[config.mk]
export PLATFORM = asap7
export DESIGN_NAME = tri_debug_muxn_trig
export DESIGN_NICKNAME = d
export VERILOG_FILES = /design/src/rtl/tri_debug_muxn_trig.sv
export SDC_FILE = /design/constraint.sdc
export NUM_CORES = 1
export LEC_CHECK = 0
export BUFFER_PORTS_ARGS = -buffer_cell BUFx2_ASAP7_75t_R
export CAP_MARGIN = 30
export CORE_ASPECT_RATIO = 1.4
export CORE_MARGIN = 1.2
export CORE_UTILIZATION = 40
export CORNER = BC
export CTS_CLUSTER_DIAMETER = 25
export DETAILED_ROUTE_END_ITERATION = 12
export HOLD_SLACK_MARGIN = 8.0
export PLACE_DENSITY = 0.68
export RECOVER_POWER = 100
export SYNTH_ARGS = -nofsm -noshare
export SYNTH_HDL_FRONTEND = slang
export SYNTH_SLANG_ARGS = --single-unit
export TNS_END_PERCENT = 1
[constraint.sdc]
# times in ps, capacitances in fF
create_clock -name nclk -period 455 [get_ports nclk]
set_clock_uncertainty 5 [all_clocks]
set_input_delay 22.75 -clock nclk [delete_from_list [all_inputs] [get_ports nclk]]
set_output_delay 22.75 -clock nclk [all_outputs]
set_load 5 [all_outputs]
[src/rtl/tri_debug_muxn_trig.sv]
// Trace-bus debug mux: group select, quarter rotate, per-quarter merge into the trace chain, pattern trigger.
// Latency: one cycle from inputs to trace_data_out / coretrace_ctrls_out.
// Backpressure: none; the output register holds its value while the trigger is in FROZEN.
module tri_debug_muxn_trig #(
  parameter int DBG_WIDTH      = 32,
  parameter int NUM_GROUPS     = 8,
  parameter int GRP_SEL_WIDTH  = 3,
  parameter int POST_CNT_WIDTH = 8
) (
  input  logic                             nclk,
  input  logic                             rst_n,
  input  logic [GRP_SEL_WIDTH-1:0]         grp_sel,
  input  logic [1:0]                       rot_sel,
  input  logic [3:0]                       lane_en,
  input  logic [NUM_GROUPS*DBG_WIDTH-1:0]  dbg_groups,
  input  logic [DBG_WIDTH-1:0]             trace_data_in,
  input  logic [3:0]                       coretrace_ctrls_in,
  input  logic                             trig_arm,
  input  logic [DBG_WIDTH-1:0]             trig_mask,
  input  logic [DBG_WIDTH-1:0]             trig_pattern,
  input  logic [POST_CNT_WIDTH-1:0]        trig_post_cnt,
  output logic [DBG_WIDTH-1:0]             trace_data_out,
  output logic [3:0]                       coretrace_ctrls_out,
  output logic                             trig_armed,
  output logic                             trig_fired
);

  // Quarter width. Bit numbering in the trace domain is big-endian (bit 0 is
  // the MSB); vectors here are declared [N-1:0], so trace bit k maps to
  // physical bit N-1-k. Quarter 0 is the most-significant byte lane and is
  // enabled by lane_en[3], group 0 sits in the top DBG_WIDTH bits of dbg_groups.
  localparam int QW = DBG_WIDTH / 4;
  localparam int HW = DBG_WIDTH / 2;

  typedef enum logic [1:0] {
    ST_IDLE   = 2'd0,
    ST_ARMED  = 2'd1,
    ST_POST   = 2'd2,
    ST_FROZEN = 2'd3
  } state_e;

  state_e                      state_q, state_d;
  logic [POST_CNT_WIDTH-1:0]   cnt_q, cnt_d;
  logic [DBG_WIDTH-1:0]        trace_q;
  logic [3:0]                  ctrls_q;

  logic [DBG_WIDTH-1:0]        sel;
  logic [DBG_WIDTH-1:0]        rot;
  logic [DBG_WIDTH-1:0]        merged;
  logic                        match;

  // Group select: pick group grp_sel out of the flattened bus.
  always_comb begin
    sel = '0;
    for (int g = 0; g < NUM_GROUPS; g++) begin
      if (grp_sel == GRP_SEL_WIDTH'(g)) begin
        sel = dbg_groups[(NUM_GROUPS-1-g)*DBG_WIDTH +: DBG_WIDTH];
      end
    end
  end

  // Quarter rotation: 11 -> left by W/4, 10 -> left by W/2, 01 -> left by 3W/4.
  always_comb begin
    rot = sel;
    unique case (rot_sel)
      2'b11:   rot = {sel[DBG_WIDTH-QW-1:0], sel[DBG_WIDTH-1:DBG_WIDTH-QW]};
      2'b10:   rot = {sel[HW-1:0],           sel[DBG_WIDTH-1:HW]};
      2'b01:   rot = {sel[QW-1:0],           sel[DBG_WIDTH-1:QW]};
      default: rot = sel;
    endcase
  end

  // Per-quarter merge: enabled lanes take the rotated group, others pass upstream data.
  always_comb begin
    merged = trace_data_in;
    for (int q = 0; q < 4; q++) begin
      if (lane_en[3-q]) begin
        merged[DBG_WIDTH-1-q*QW -: QW] = rot[DBG_WIDTH-1-q*QW -: QW];
      end
    end
  end

  // Trigger compare on the merged bus; masked-out bits never block a match.
  assign match = (((merged ^ trig_pattern) & trig_mask) == '0);

  // Trigger state and post-trigger counter registers.
  always_ff @(posedge nclk or negedge rst_n) begin
    if (!rst_n) begin
      state_q <= ST_IDLE;
      cnt_q   <= '0;
    end else begin
      state_q <= state_d;
      cnt_q   <= cnt_d;
    end
  end

  // Next-state logic; dropping trig_arm wins over match and countdown.
  always_comb begin
    state_d = state_q;
    cnt_d   = cnt_q;
    if (!trig_arm) begin
      state_d = ST_IDLE;
      cnt_d   = '0;
    end else begin
      unique case (state_q)
        ST_IDLE: begin
          state_d = ST_ARMED;
        end
        ST_ARMED: begin
          if (match) begin
            if (trig_post_cnt == '0) begin
              state_d = ST_FROZEN;
            end else begin
              // Post count is latched here only; later changes are ignored.
              cnt_d   = trig_post_cnt;
              state_d = ST_POST;
            end
          end
        end
        ST_POST: begin
          // The cycle with cnt_q==1 still loads the output register, so the
          // frozen value is the merged data N cycles after the match.
          cnt_d = cnt_q - POST_CNT_WIDTH'(1);
          if (cnt_q == POST_CNT_WIDTH'(1)) begin
            state_d = ST_FROZEN;
          end
        end
        ST_FROZEN: begin
          state_d = ST_FROZEN;
        end
        default: begin
          state_d = ST_IDLE;
          cnt_d   = '0;
        end
      endcase
    end
  end

  // Output register: track the merged bus except while frozen for capture.
  always_ff @(posedge nclk or negedge rst_n) begin
    if (!rst_n) begin
      trace_q <= '0;
      ctrls_q <= '0;
    end else if (state_q != ST_FROZEN) begin
      trace_q <= merged;
      ctrls_q <= coretrace_ctrls_in;
    end
  end

  assign trace_data_out      = trace_q;
  assign coretrace_ctrls_out = ctrls_q;
  assign trig_armed          = (state_q == ST_ARMED) || (state_q == ST_POST);
  assign trig_fired          = (state_q == ST_FROZEN);

endmodule

==> metrics, run 1 <==
ant diodes=0; DRT iter0 DRCs=between 400 and 500; placed cell count=approximately 1.7k; CP endpoint kind=register; Max Clk Rate=~2600 MHz; Main synth FF type=DFFASRHQNx1; peak supply drop=about 2.3 mV; Yosys reg bits=46; DP Worst Slack=45.3 ps; final hold violations=0; post-route setup slack=77.6 ps; DIE AREA=414 sq um; DP HPWL=4.49 mm; gr usage total=between 10 and 15%; H-Tree Depth=2; Skew-Pair Late Insertion Delay=48 ps; asr flop ratio synth=100%; Reg clk slew, reported paths=between 20 and 30 ps; post-CTS setup buffers=0; WP data required=between 400 and 500 ps; Initial Util=approximately 40%; final net count=around 2k; worst-margin pin slew=188 ps; I/O pins=~410; Setup TNS=0 ps; IO buf count=413; Worst Hold Class=input port to asynchronous set/reset pin; DRC viols=0; Via density=8.08; fin crit period=377 ps; row count=77; Post-Syn Instances=1,183; root buffer cell=BUFx4; RSZ-0062 raised after global routing=no; fin cells=1,776; Lkg Pwr=a little under 100 nW; CTS Sinks=46; Slew Limit Fails=0; Power Dens Cells=5970 nW/um^2; via count=14.4k; gr ovfl total=0; routed length per instance=roughly 3 um; post-CTS sizing=0; synthesized cell area=128 sq um; Antenna Nets Post-Route=0; WL final=5.32 mm; Final Cycle Share=between 80% and 90%; max_slew headroom=41.2%; CP arrival=403 ps; CTS buffer count=5; Syn Area/Cell=0.108 sq um; Setup crit start kind=input port; vias in the first global route=12.9k; top-area cell type share of the netlist area=a little over an eighth; Final GP Congestion=0.638; clock tree buffer depth=2; top cells by count, synth=149 x INVx1, 95 x AO21x1, 78 x AND4x1; register area share after synthesis=between 10 and 15%; max_cap viols=0; Die Ht=23.6 um; first-pass GRT wire length=7.59 mm; synth top area cells=DFFASRHQNx1 14%, AO21x1 6.5%, AND4x1 6.2%, OA211x2 5.5%, INVx1 5.1%; Hold WS=5.54 ps; Yosys warning count=1; crit-path max FO=38; DRT Pass-1 Iters=4; Synth area leader=DFFASRHQNx1; status=finished clean; P&R area growth vs syn=26.8%; most frequent cell after synthesis=INVx1; Setup CP Type=input port to register; Distinct cells, synth=46; Core ar.=313 sq um; Die W=17.5 um; final count of negative-setup-slack endpoints=0; CTS tree=done; largest net degree at the start of global routing=59; share of cells above drive strength 1=45.4%
sequential cells by signal, summed over array words and instances (netlist names):
| name | flops |
|---|---|
| cnt_q | 8 |
| coretrace_ctrls_out | 4 |
| state_q | 2 |
| trace_data_out | 32 |
worst max-delay path, stage by stage:
cell	delay (ps)
BUFx2	27
BUFx6f	26
NAND2x1	34
OR3x1	18
AND4x1	32
NAND2x1	18
AOI22x1	21
OA22x2	23
AND5x1	28
AND4x1	23
AND4x1	48
NOR2x1	37
AOI211x1	16
metal layers:
| layer | routed length, um | track usage, % | part of all wire, % | vias to the layer above |
|---|---|---|---|---|
| M7 | 0 | 0 | 0 | - |
| M6 | 0 | 0 | 0 | 0 |
| M5 | 347 | 5.65 | 6.5 | 0 |
| M4 | 807 | 7.55 | 15 | 253 |
| M3 | 2490 | 30.0 | 47 | 1398 |
| M2 | 1670 | 29.1 | 31 | 7490 |
| M1 | - | - | - | 5212 |
report_power, final:
part / total [mW] / switching (mW) / internal, mW
sequential: 0.229 / 0.0381 / 0.191
clock: 0.0920 / 0.0595 / 0.0325
combinational: 0.651 / 0.355 / 0.296
total: 0.972 / 0.453 / 0.519
kinds of logic (layout without fill, tap and decap cells):
family / after synthesis / in the layout / synth area share [%]
compound gates: 372 / 372 / 34.9
xor+xnor: 1 / 1 / 0.125
buf+inv: 244 / 638 / 11.8
flops: 46 / 46 / 13.6
other cells: 1 / 46 / 0.0341
simple gates: 519 / 519 / 39.5
metrics by stage:
step	cell area (sq um)	power, mW	utilization, %
2_1_floorplan	130	0.704	-
3_3_place_gp	158	0.864	50.5
3_5_place_dp	158	0.868	50.5
4_1_cts	163	0.969	51.9
5_1_grt	163	1.00	51.9
6_report	163	0.972	51.9
worst paths after layout:
check	startpoint	to	slack [ps]	cells after the start
max	grp_sel[1]	state_q[1]	78	13
min	rst_n	cnt_q[4]	6	3
max reg2reg	state_q[0]	coretrace_ctrls_out[2]	159	6
min reg2reg	trace_data_out[22]	trace_data_out[22]	34	1
max in group asynchronous	rst_n	coretrace_ctrls_out[0]	382	3
min in group nclk	trig_post_cnt[6]	cnt_q[6]	8	5
cells in the final DEF, fill, tap and decap left out, types with 33 or more instances in the layout:
master,netlist,layout
BUFx2,60,463
INVx1,149,149
AO21x1,95,95
AND4x1,78,78
AND3x1,73,73
NAND2x1,72,72
AND2x2,71,71
OA211x2,60,60
OR3x1,56,56
NOR2x1,52,53
OA21x2,52,52
OR4x1,47,47
DFFASRHQNx1,46,46
TIEHIx1,1,46
OAI21x1,33,33
repair_timing:
item                                    CTS  global route
endpoints found under the hold margin    57             1
hold buffers                             48             1
endpoints found under the setup margin    0             0
layout make-up:
class / instances / area [sq um]
Fill cell: 1863 / 151
Clock buffer: 5 / 0.510
Sequential cell: 46 / 17.4
Tap cell: 154 / 4.49
Tie cell: 46 / 2.01
Clock inverter: 3 / 0.525
Multi-Input combinational cell: 892 / 95.6
Timing Repair Buffer: 479 / 35.4
Inverter: 151 / 6.71
(Power assumes the default switching activity.)
==> inputs of run 2 (changes only) <==
--- a/config.mk
+++ b/config.mk
@@ -5,6 +5,7 @@
 export SDC_FILE = /design/constraint.sdc
 export NUM_CORES = 1
 export LEC_CHECK = 0
+export ABC_AREA = 1
 export BUFFER_PORTS_ARGS = -buffer_cell BUFx2_ASAP7_75t_R
 export CAP_MARGIN = 30
 export CORE_ASPECT_RATIO = 1.4
@@ -14,7 +15,7 @@
 export CTS_CLUSTER_DIAMETER = 25
 export DETAILED_ROUTE_END_ITERATION = 12
 export HOLD_SLACK_MARGIN = 8.0
-export PLACE_DENSITY = 0.68
+export PLACE_DENSITY = 0.65
 export RECOVER_POWER = 100
 export SYNTH_ARGS = -nofsm -noshare
 export SYNTH_HDL_FRONTEND = slang
==> constraint.sdc (replaced) <==
# times in ps, capacitances in fF
create_clock -name nclk -period 311 [get_ports nclk]
set_clock_uncertainty 5 [all_clocks]
set_input_delay 15.55 -clock nclk [delete_from_list [all_inputs] [get_ports nclk]]
set_output_delay 15.55 -clock nclk [all_outputs]
set_load 5 [all_outputs]
==> run 2 against run 1 <==
Effect of this change: area after synthesis is 70% higher; design area increased by 70%; clock-buffer cell count unchanged; sequential power is 29% higher; die area increased by 61%; clock power grew 90%; worst setup slack got worse by 72 ps; combinational power increased by 130%; hold slack gained 4.6 ps; register-to-register slack worse by 120 ps; via count grew 44%.
==> metrics, run 2 <==
Max Clk Rate=3280 MHz; Die Ht=30.0 um (+27%); first-pass GRT wire length=11.1 mm (+46%); Core ar.=536 sq um (+71%); FILL cells=2,980 (+60%); Yosys reg bits=46 (unchanged); max reg flops=32 (unchanged); routed length per instance=2.60 um (-13%); gr usage total=13.4% (-1.3 points); max_cap viols=0 (unchanged); H-Tree Depth=2 (unchanged); CTS buffer count=5 (unchanged); share of cells above drive strength 1=27.3% (-18 points); CP arrival=325 ps (-78 ps); Power Dens Cells=7070 nW/um^2 (+18%); crit-path max FO=18 (-53%); Routed M4 length=852 um (+5.6%); Yosys warning count=1 (unchanged); Hold WS=10.1 ps (+4.56 ps); Final Core Density=51.4% (-0.49 points); vias in the first global route=19.2k (+49%); gr ovfl total=0 (unchanged); Syn Area/Cell=0.101 sq um (-6.5%); M2 wire length=2.68 mm (+61%); Reg clk slew, reported paths=14 ps (-15 ps); CTS Sinks=46 (unchanged); CP endpoint kind=register; largest net degree at the start of global routing=47 (-20%); via count=20.7k (+44%); DRC viols=0 (unchanged); WP data required=330 ps (-150 ps); DRT Pass-1 Iters=4 (unchanged); Setup crit start kind=input port; Die W=22.1 um (+26%); Via density=7.05 (-13%); most common cell after layout, fill and taps aside=BUFx2; Skew-Pair Late Insertion Delay=39 ps (-9 ps); asr flop ratio synth=100% (unchanged); synthesized cell area=218 sq um (+70%); clock tree buffer depth=2 (unchanged); post-route setup slack=5.70 ps (-71.9 ps); root buffer cell=BUFx8; Synth area leader=NOR2x1; DP Worst Slack=-45.8 ps (-91.1 ps); DP HPWL=6.82 mm (+52%); register area share after synthesis=8.00% (-5.6 points); Antenna Nets Post-Route=0 (unchanged); Setup TNS=0 ps (unchanged); Post-Syn Instances=2,149 (+82%); max_slew headroom=44.6% (+3.4 points); Lkg Pwr=163 nW (+69%); top cells by count, synth=410 x NOR2x1, 401 x INVx1, 288 x OAI21x1; Main synth FF type=DFFASRHQNx1; ant diodes=0 (unchanged); Initial Util=40.7% (-0.31 points); commonest cells after routing, fill and taps aside=431 x BUFx2, 401 x INVx1, 396 x NOR2x1; Worst Hold Class=input port to register; peak supply drop=2.72 mV (+17%); row count=101 (+31%); hold path cells=5; synth top area cells=NOR2x1 16%, OAI21x1 15%, AOI21x1 12%, NAND2x1 10%, NAND3x1 9.6%; I/O pins=414 (unchanged); flop-to-flop setup slack=41 ps (-118 ps); CTS tree=done; IO buf count=413 (unchanged); top-area cell type share of the netlist area=16.5% (+2.9 points); final hold violations=0 (unchanged); Distinct cells, synth=31 (-33%); Slew Limit Fails=0 (unchanged); DRT iter0 DRCs=185 (-54%); most frequent cell after synthesis=NOR2x1; final net count=3,111 (+56%); worst-margin pin slew=177 ps (-10.8 ps); DIE AREA=664 sq um (+61%); final count of negative-setup-slack endpoints=0 (unchanged); fin crit period=305 ps; FF-to-FF path depth=9 (+3); Final Cycle Share=98.2%; M3 WL=3.74 mm (+50%); status=finished clean; Final GP Congestion=0.614 (-3.8%); Setup CP Type=input port to register; WL final=7.65 mm (+44%); P&R area growth vs syn=26.5%
==> run 2: cell types whose count changed after synthesis, sizes merged, moves of 46 or more <==
cell   change
AND2      -60
AND3      -58
AO21      -54
AOI21    +207
INV      +254
NAND2    +188
NAND3    +122
NOR2     +361
NOR3      +46
OA211     -54
OAI21    +255
OR3       -56
==> run 2: stage by stage <==
step / cell area [sq um] / total power, mW / instances
4_1_cts: 271 / 1.92 / 2921
2_1_floorplan: 221 / 1.33 / 2194
3_5_place_dp: 268 / 1.74 / 2894
5_1_grt: 276 / 2.02 / 2938
3_3_place_gp: 268 / 1.72 / 2894
6_report: 276 / 1.95 / 2938
==> run 2: cell type report <==
class	count	area (sq um)	area share (%)
clock buffers	5	0.875	0.317
clock inverters	3	0.525	0.190
inverters	405	18.0	6.52
multi-input cells	1589	175	63.6
flip-flops and latches	46	17.4	6.33
well taps	202	5.89	2.14
tie cells	46	2.01	0.730
repair buffers	642	55.5	20.1
==> run 2: path summary, 6_finish.rpt <==
path	from	endpoint
min in group asynchronous	rst_n	coretrace_ctrls_out[1]
setup / recovery	grp_sel[0]	cnt_q[1]
max in group asynchronous	rst_n	cnt_q[1]
hold / removal	trace_data_in[24]	trace_data_out[24]
hold reg to reg	trace_data_out[28]	trace_data_out[28]
setup reg to reg	state_q[1]	cnt_q[6]
==> run 2: logic make-up (layout without fill, tap and decap cells) <==
logic type	after synthesis	after routing	share of synthesized area [%]
buffers and inverters	514	1055	12.4
other	1	46	0.0201
AO/OA/AOI/OAI	626	626	33.3
flip-flops	46	46	8.00
XOR/XNOR	5	5	0.368
AND/OR/NAND/NOR	957	958	46.0
==> run 2: report_power, final <==
group / internal [mW] / switching [mW] / total (mW) / leakage [nW]
Clock: 0.0815 / 0.0937 / 0.175 / 1.02
Combinational: 0.571 / 0.905 / 1.48 / 157
Sequential: 0.264 / 0.0315 / 0.296 / 5.28
==> run 2: critical path, cell delays in order <==
cell and delay (ps):
BUFx12f 11, BUFx12f 16, INVx8 7, NAND3x2 16, BUFx12f 20, NOR2x1 13
NOR2x1 11, NAND2x1 16, OAI21x1 9, NAND2x1 15, OAI21x1 16, BUFx3 22
NAND3x1 12, AOI21x1 10, NOR2x1 10, NAND2x1 9, NOR2x1 10, NAND2x1 8
OAI21x1 16, BUFx6f 19, NAND3x2 7, NAND2x1 12
==> run 2: routing by layer <==
layer  GRT usage (%)  part of all wire (%)
M2              28.9                    35
M3              27.9                    49
M4              4.40                    11
M5              4.12                   4.9
M6                 0                     0
M7                 0                     0
==> run 2: repair_timing <==
action | CTS | global route
setup endpoints to repair | 8 | 10
resized for setup | 2 | 49
cloned | 0 | 4
pin swaps | 1 | 37
hold buffers | 19 | 1
endpoints found under the hold margin | 25 | 3
setup buffers | 0 | 12
==> inputs of run 3 (changes only) <==
--- a/config.mk
+++ b/config.mk
@@ -6,16 +6,20 @@
 export NUM_CORES = 1
 export LEC_CHECK = 0
 export ABC_AREA = 1
+export ABC_CLOCK_PERIOD_IN_PS = 311
 export BUFFER_PORTS_ARGS = -buffer_cell BUFx2_ASAP7_75t_R
 export CAP_MARGIN = 30
+export CELL_PAD_IN_SITES_DETAIL_PLACEMENT = 0
+export CELL_PAD_IN_SITES_GLOBAL_PLACEMENT = 1
 export CORE_ASPECT_RATIO = 1.4
 export CORE_MARGIN = 1.2
-export CORE_UTILIZATION = 40
+export CORE_UTILIZATION = 38
 export CORNER = BC
+export CTS_BUF_LIST = BUFx16f_ASAP7_75t_R
 export CTS_CLUSTER_DIAMETER = 25
 export DETAILED_ROUTE_END_ITERATION = 12
 export HOLD_SLACK_MARGIN = 8.0
-export PLACE_DENSITY = 0.65
+export PLACE_DENSITY = 0.8
 export RECOVER_POWER = 100
 export SYNTH_ARGS = -nofsm -noshare
 export SYNTH_HDL_FRONTEND = slang
==> run 3 against run 2 <==
Effect of this change: flip-flop and latch count is the same; global-route usage shrank 0.38 points; die area grew 4.8%; the flow now finishes with violations (negative setup slack); routed wire length grew 0.58%; sequential share of layout area is essentially flat; hold slack gained 1.5 ps; worst setup slack lost 11 ps.
==> metrics, run 3 (synthesis results as in run 2) <==
status=finished, violations left; failing checks=negative setup slack; final count of negative-setup-slack endpoints=9 (+9); P&R area growth vs syn=26.4% (about the same); IO buf count=413 (unchanged); most common cell after layout, fill and taps aside=BUFx2; M3 WL=3.83 mm (+2.2%); DRC viols=0 (unchanged); FF-to-FF path depth=8 (-1); Core ar.=567 sq um (+5.8%); M2 wire length=2.73 mm (+1.8%); Final Cycle Share=102% (+3.6 points); Die Ht=30.7 um (+2.4%); internal power=982 uW (+7.1%); DIE AREA=696 sq um (+4.8%); CP endpoint kind=register; first-pass GRT wire length=11.2 mm (+1.2%); Slew Limit Fails=0 (unchanged); share of power burned in the clock network=12.5% (+3.5 points); DRT Pass-1 Iters=4 (unchanged); row count=104 (+3.0%); max_cap viols=0 (unchanged); max reg flops=32 (unchanged); H-Tree Depth=2 (unchanged); Final Core Density=48.6% (-2.9 points); post-route setup slack=-5.34 ps (-11.0 ps); Reg clk slew, reported paths=10 ps (-4 ps); Area after DPL=272 sq um (+1.2%); Antenna Nets Post-Route=0 (unchanged); share of cells above drive strength 1=27.4% (+0.13 points); Post-Layout Inst Area=275 sq um (about the same); Skew-Pair Late Insertion Delay=33 ps (-6 ps); I/O pins=414 (unchanged); final net count=3,131 (+0.64%); Final GP Congestion=0.603 (-1.8%); Setup CP Type=input port to register; peak supply drop=4.15 mV (+52%); flop-to-flop setup slack=84 ps (+44 ps); critical path launch point=grp_sel[2]; clock tree buffer depth=2 (unchanged); combinational group share of total power=72.8% (-3.0 points); fin crit period=316 ps (+11.0 ps); DRT iter0 DRCs=369 (+99%); Max stage delay cell, worst path=BUFx2; CP max stage delay=29 ps (+7 ps); NetSw=1.03 mW (+0.34%); DP HPWL=6.93 mm (+1.7%); WL final=7.69 mm (+0.58%); gr usage total=13.1% (-0.38 points); hold path cells=4 (-1); Via density=7.00 (-0.67%); CP arrival=330 ps (+5 ps); Setup crit start kind=input port; hold path startpoint=trig_post_cnt[0]; ant diodes=0 (unchanged); max_slew headroom=42.9% (-1.8 points); RSZ-0062 raised after global routing=yes; Routed M4 length=943 um (+11%); CP Cell Sequence=BUFx4f > INVx5 > BUFx6f > BUFx2 > NAND3x1 > NAND2x1 > NOR2x1 > AOI21x1 > NOR2x1 > AOI21x1 > NOR3x1 > OAI21x1 > NAND2x1 > NOR2x1 > NAND2x1 > NOR2x1 > AOI21x1 > BUFx6f > OAI21x1 > NAND2x1; routed length per instance=2.60 um (-0.31%); Die W=22.6 um (+2.3%); CTS buffer count=5 (unchanged); vias in the first global route=19.2k (+0.078%); via count=20.8k (+0.21%); WP data required=324 ps (-6 ps); RR Endpoint=cnt_q[5]; CTS Sinks=46 (unchanged); Max Clk Rate=3160 MHz (-3.5%); final hold violations=0 (unchanged); Power Dens Cells=7320 nW/um^2 (+3.6%); CTS tree=done; commonest cells after routing, fill and taps aside=435 x BUFx2, 406 x NOR2x1, 401 x INVx1; Worst Hold Class=input port to register; Lkg Pwr=162 nW (-0.66%); Initial Util=38.4% (-2.2 points); worst-margin pin slew=183 ps (+5.62 ps); switching share of power=51.3% (-1.6 points); largest net degree at the start of global routing=47 (unchanged); gr ovfl total=0 (unchanged); Hold EP=cnt_q[0]; root buffer cell=BUFx16f; Tot Pwr=2.02 mW (+3.5%); reg2reg start=state_q[0]; crit-path max FO=18 (unchanged); Reg power frac=14.7% (-0.5 points)
## run 3: cell count changes in the layout (fill, tap and decap cells not counted), moves of 5 or more
| cell | delta |
|---|---|
| BUFx3 | +32 |
| BUFx6f | -12 |
| NOR2x1 | +10 |
| NOR2x2 | -10 |
| BUFx12f | -6 |
| BUFx8 | -5 |
## run 3: routing by layer
metal	vias to the layer above	share of wire (%)	global-route usage [%]
M4	148	12	4.38
M2	11100	35	28.7
M7	-	0.013	0
M1	8078	-	-
M3	1382	50	27.8
M6	4	0	0
M5	4	2.5	2.03
## run 3: worst max-delay path, delay by kind of cell
| kind | cells | cell delay (ps) |
|---|---|---|
| AND/OR/NAND/NOR | 10 | 125 |
| buffers and inverters | 5 | 106 |
| AO/OA/AOI/OAI | 5 | 61 |
## run 3: how the worst max path moves through the flow
stage,to,slack (ps)
floorplan,cnt_q[0],0.01
global placement,cnt_q[7],-36
detailed placement,cnt_q[1],-41
CTS,cnt_q[6],1
global route,cnt_q[7],-12
finish,cnt_q[6],-5
## run 3: area by class of cell
type	count	area, sq um
clock buffer	5	1.60
clock inverter	3	0.233
fill	3130	292
inverter	405	18.0
multi-input combinational	1588	175
sequential	46	17.4
tap	208	6.07
tie	46	2.01
timing repair buffer	663	55.5
## run 3: power by group through the flow
stage | Combinational [mW] | Sequential, mW | Clock, mW
final | 1.47 | 0.297 | 0.252
after global routing | 1.52 | 0.300 | 0.259
after CTS | 1.46 | 0.297 | 0.253
after detailed placement | 1.45 | 0.301 | 0
after global placement | 1.44 | 0.300 | 0
after floorplan | 1.04 | 0.294 | 0
## run 3: what timing repair did
item                                    in CTS  in global routing
pin swaps                                   11                  2
gates resized for setup                     16                  9
hold buffers                                10                  0
endpoints found under the setup margin       9                 10
gates cloned                                 1                  0
hold endpoints to repair                     9                  0
setup buffers                                2                  0
## run 3: metrics by stage
stage	instances	hold WS [ps]	setup TNS (ps)	worst slack (ps)
floorplan	2194	-6.35	0	0.0103
finish	2964	11.6	-37.0	-5.34
CTS	2964	9.28	0	1.00
detailed placement	2943	25.9	-388	-41.4
global placement	2943	25.7	-341	-35.9
global route	2964	11.8	-101	-12.1
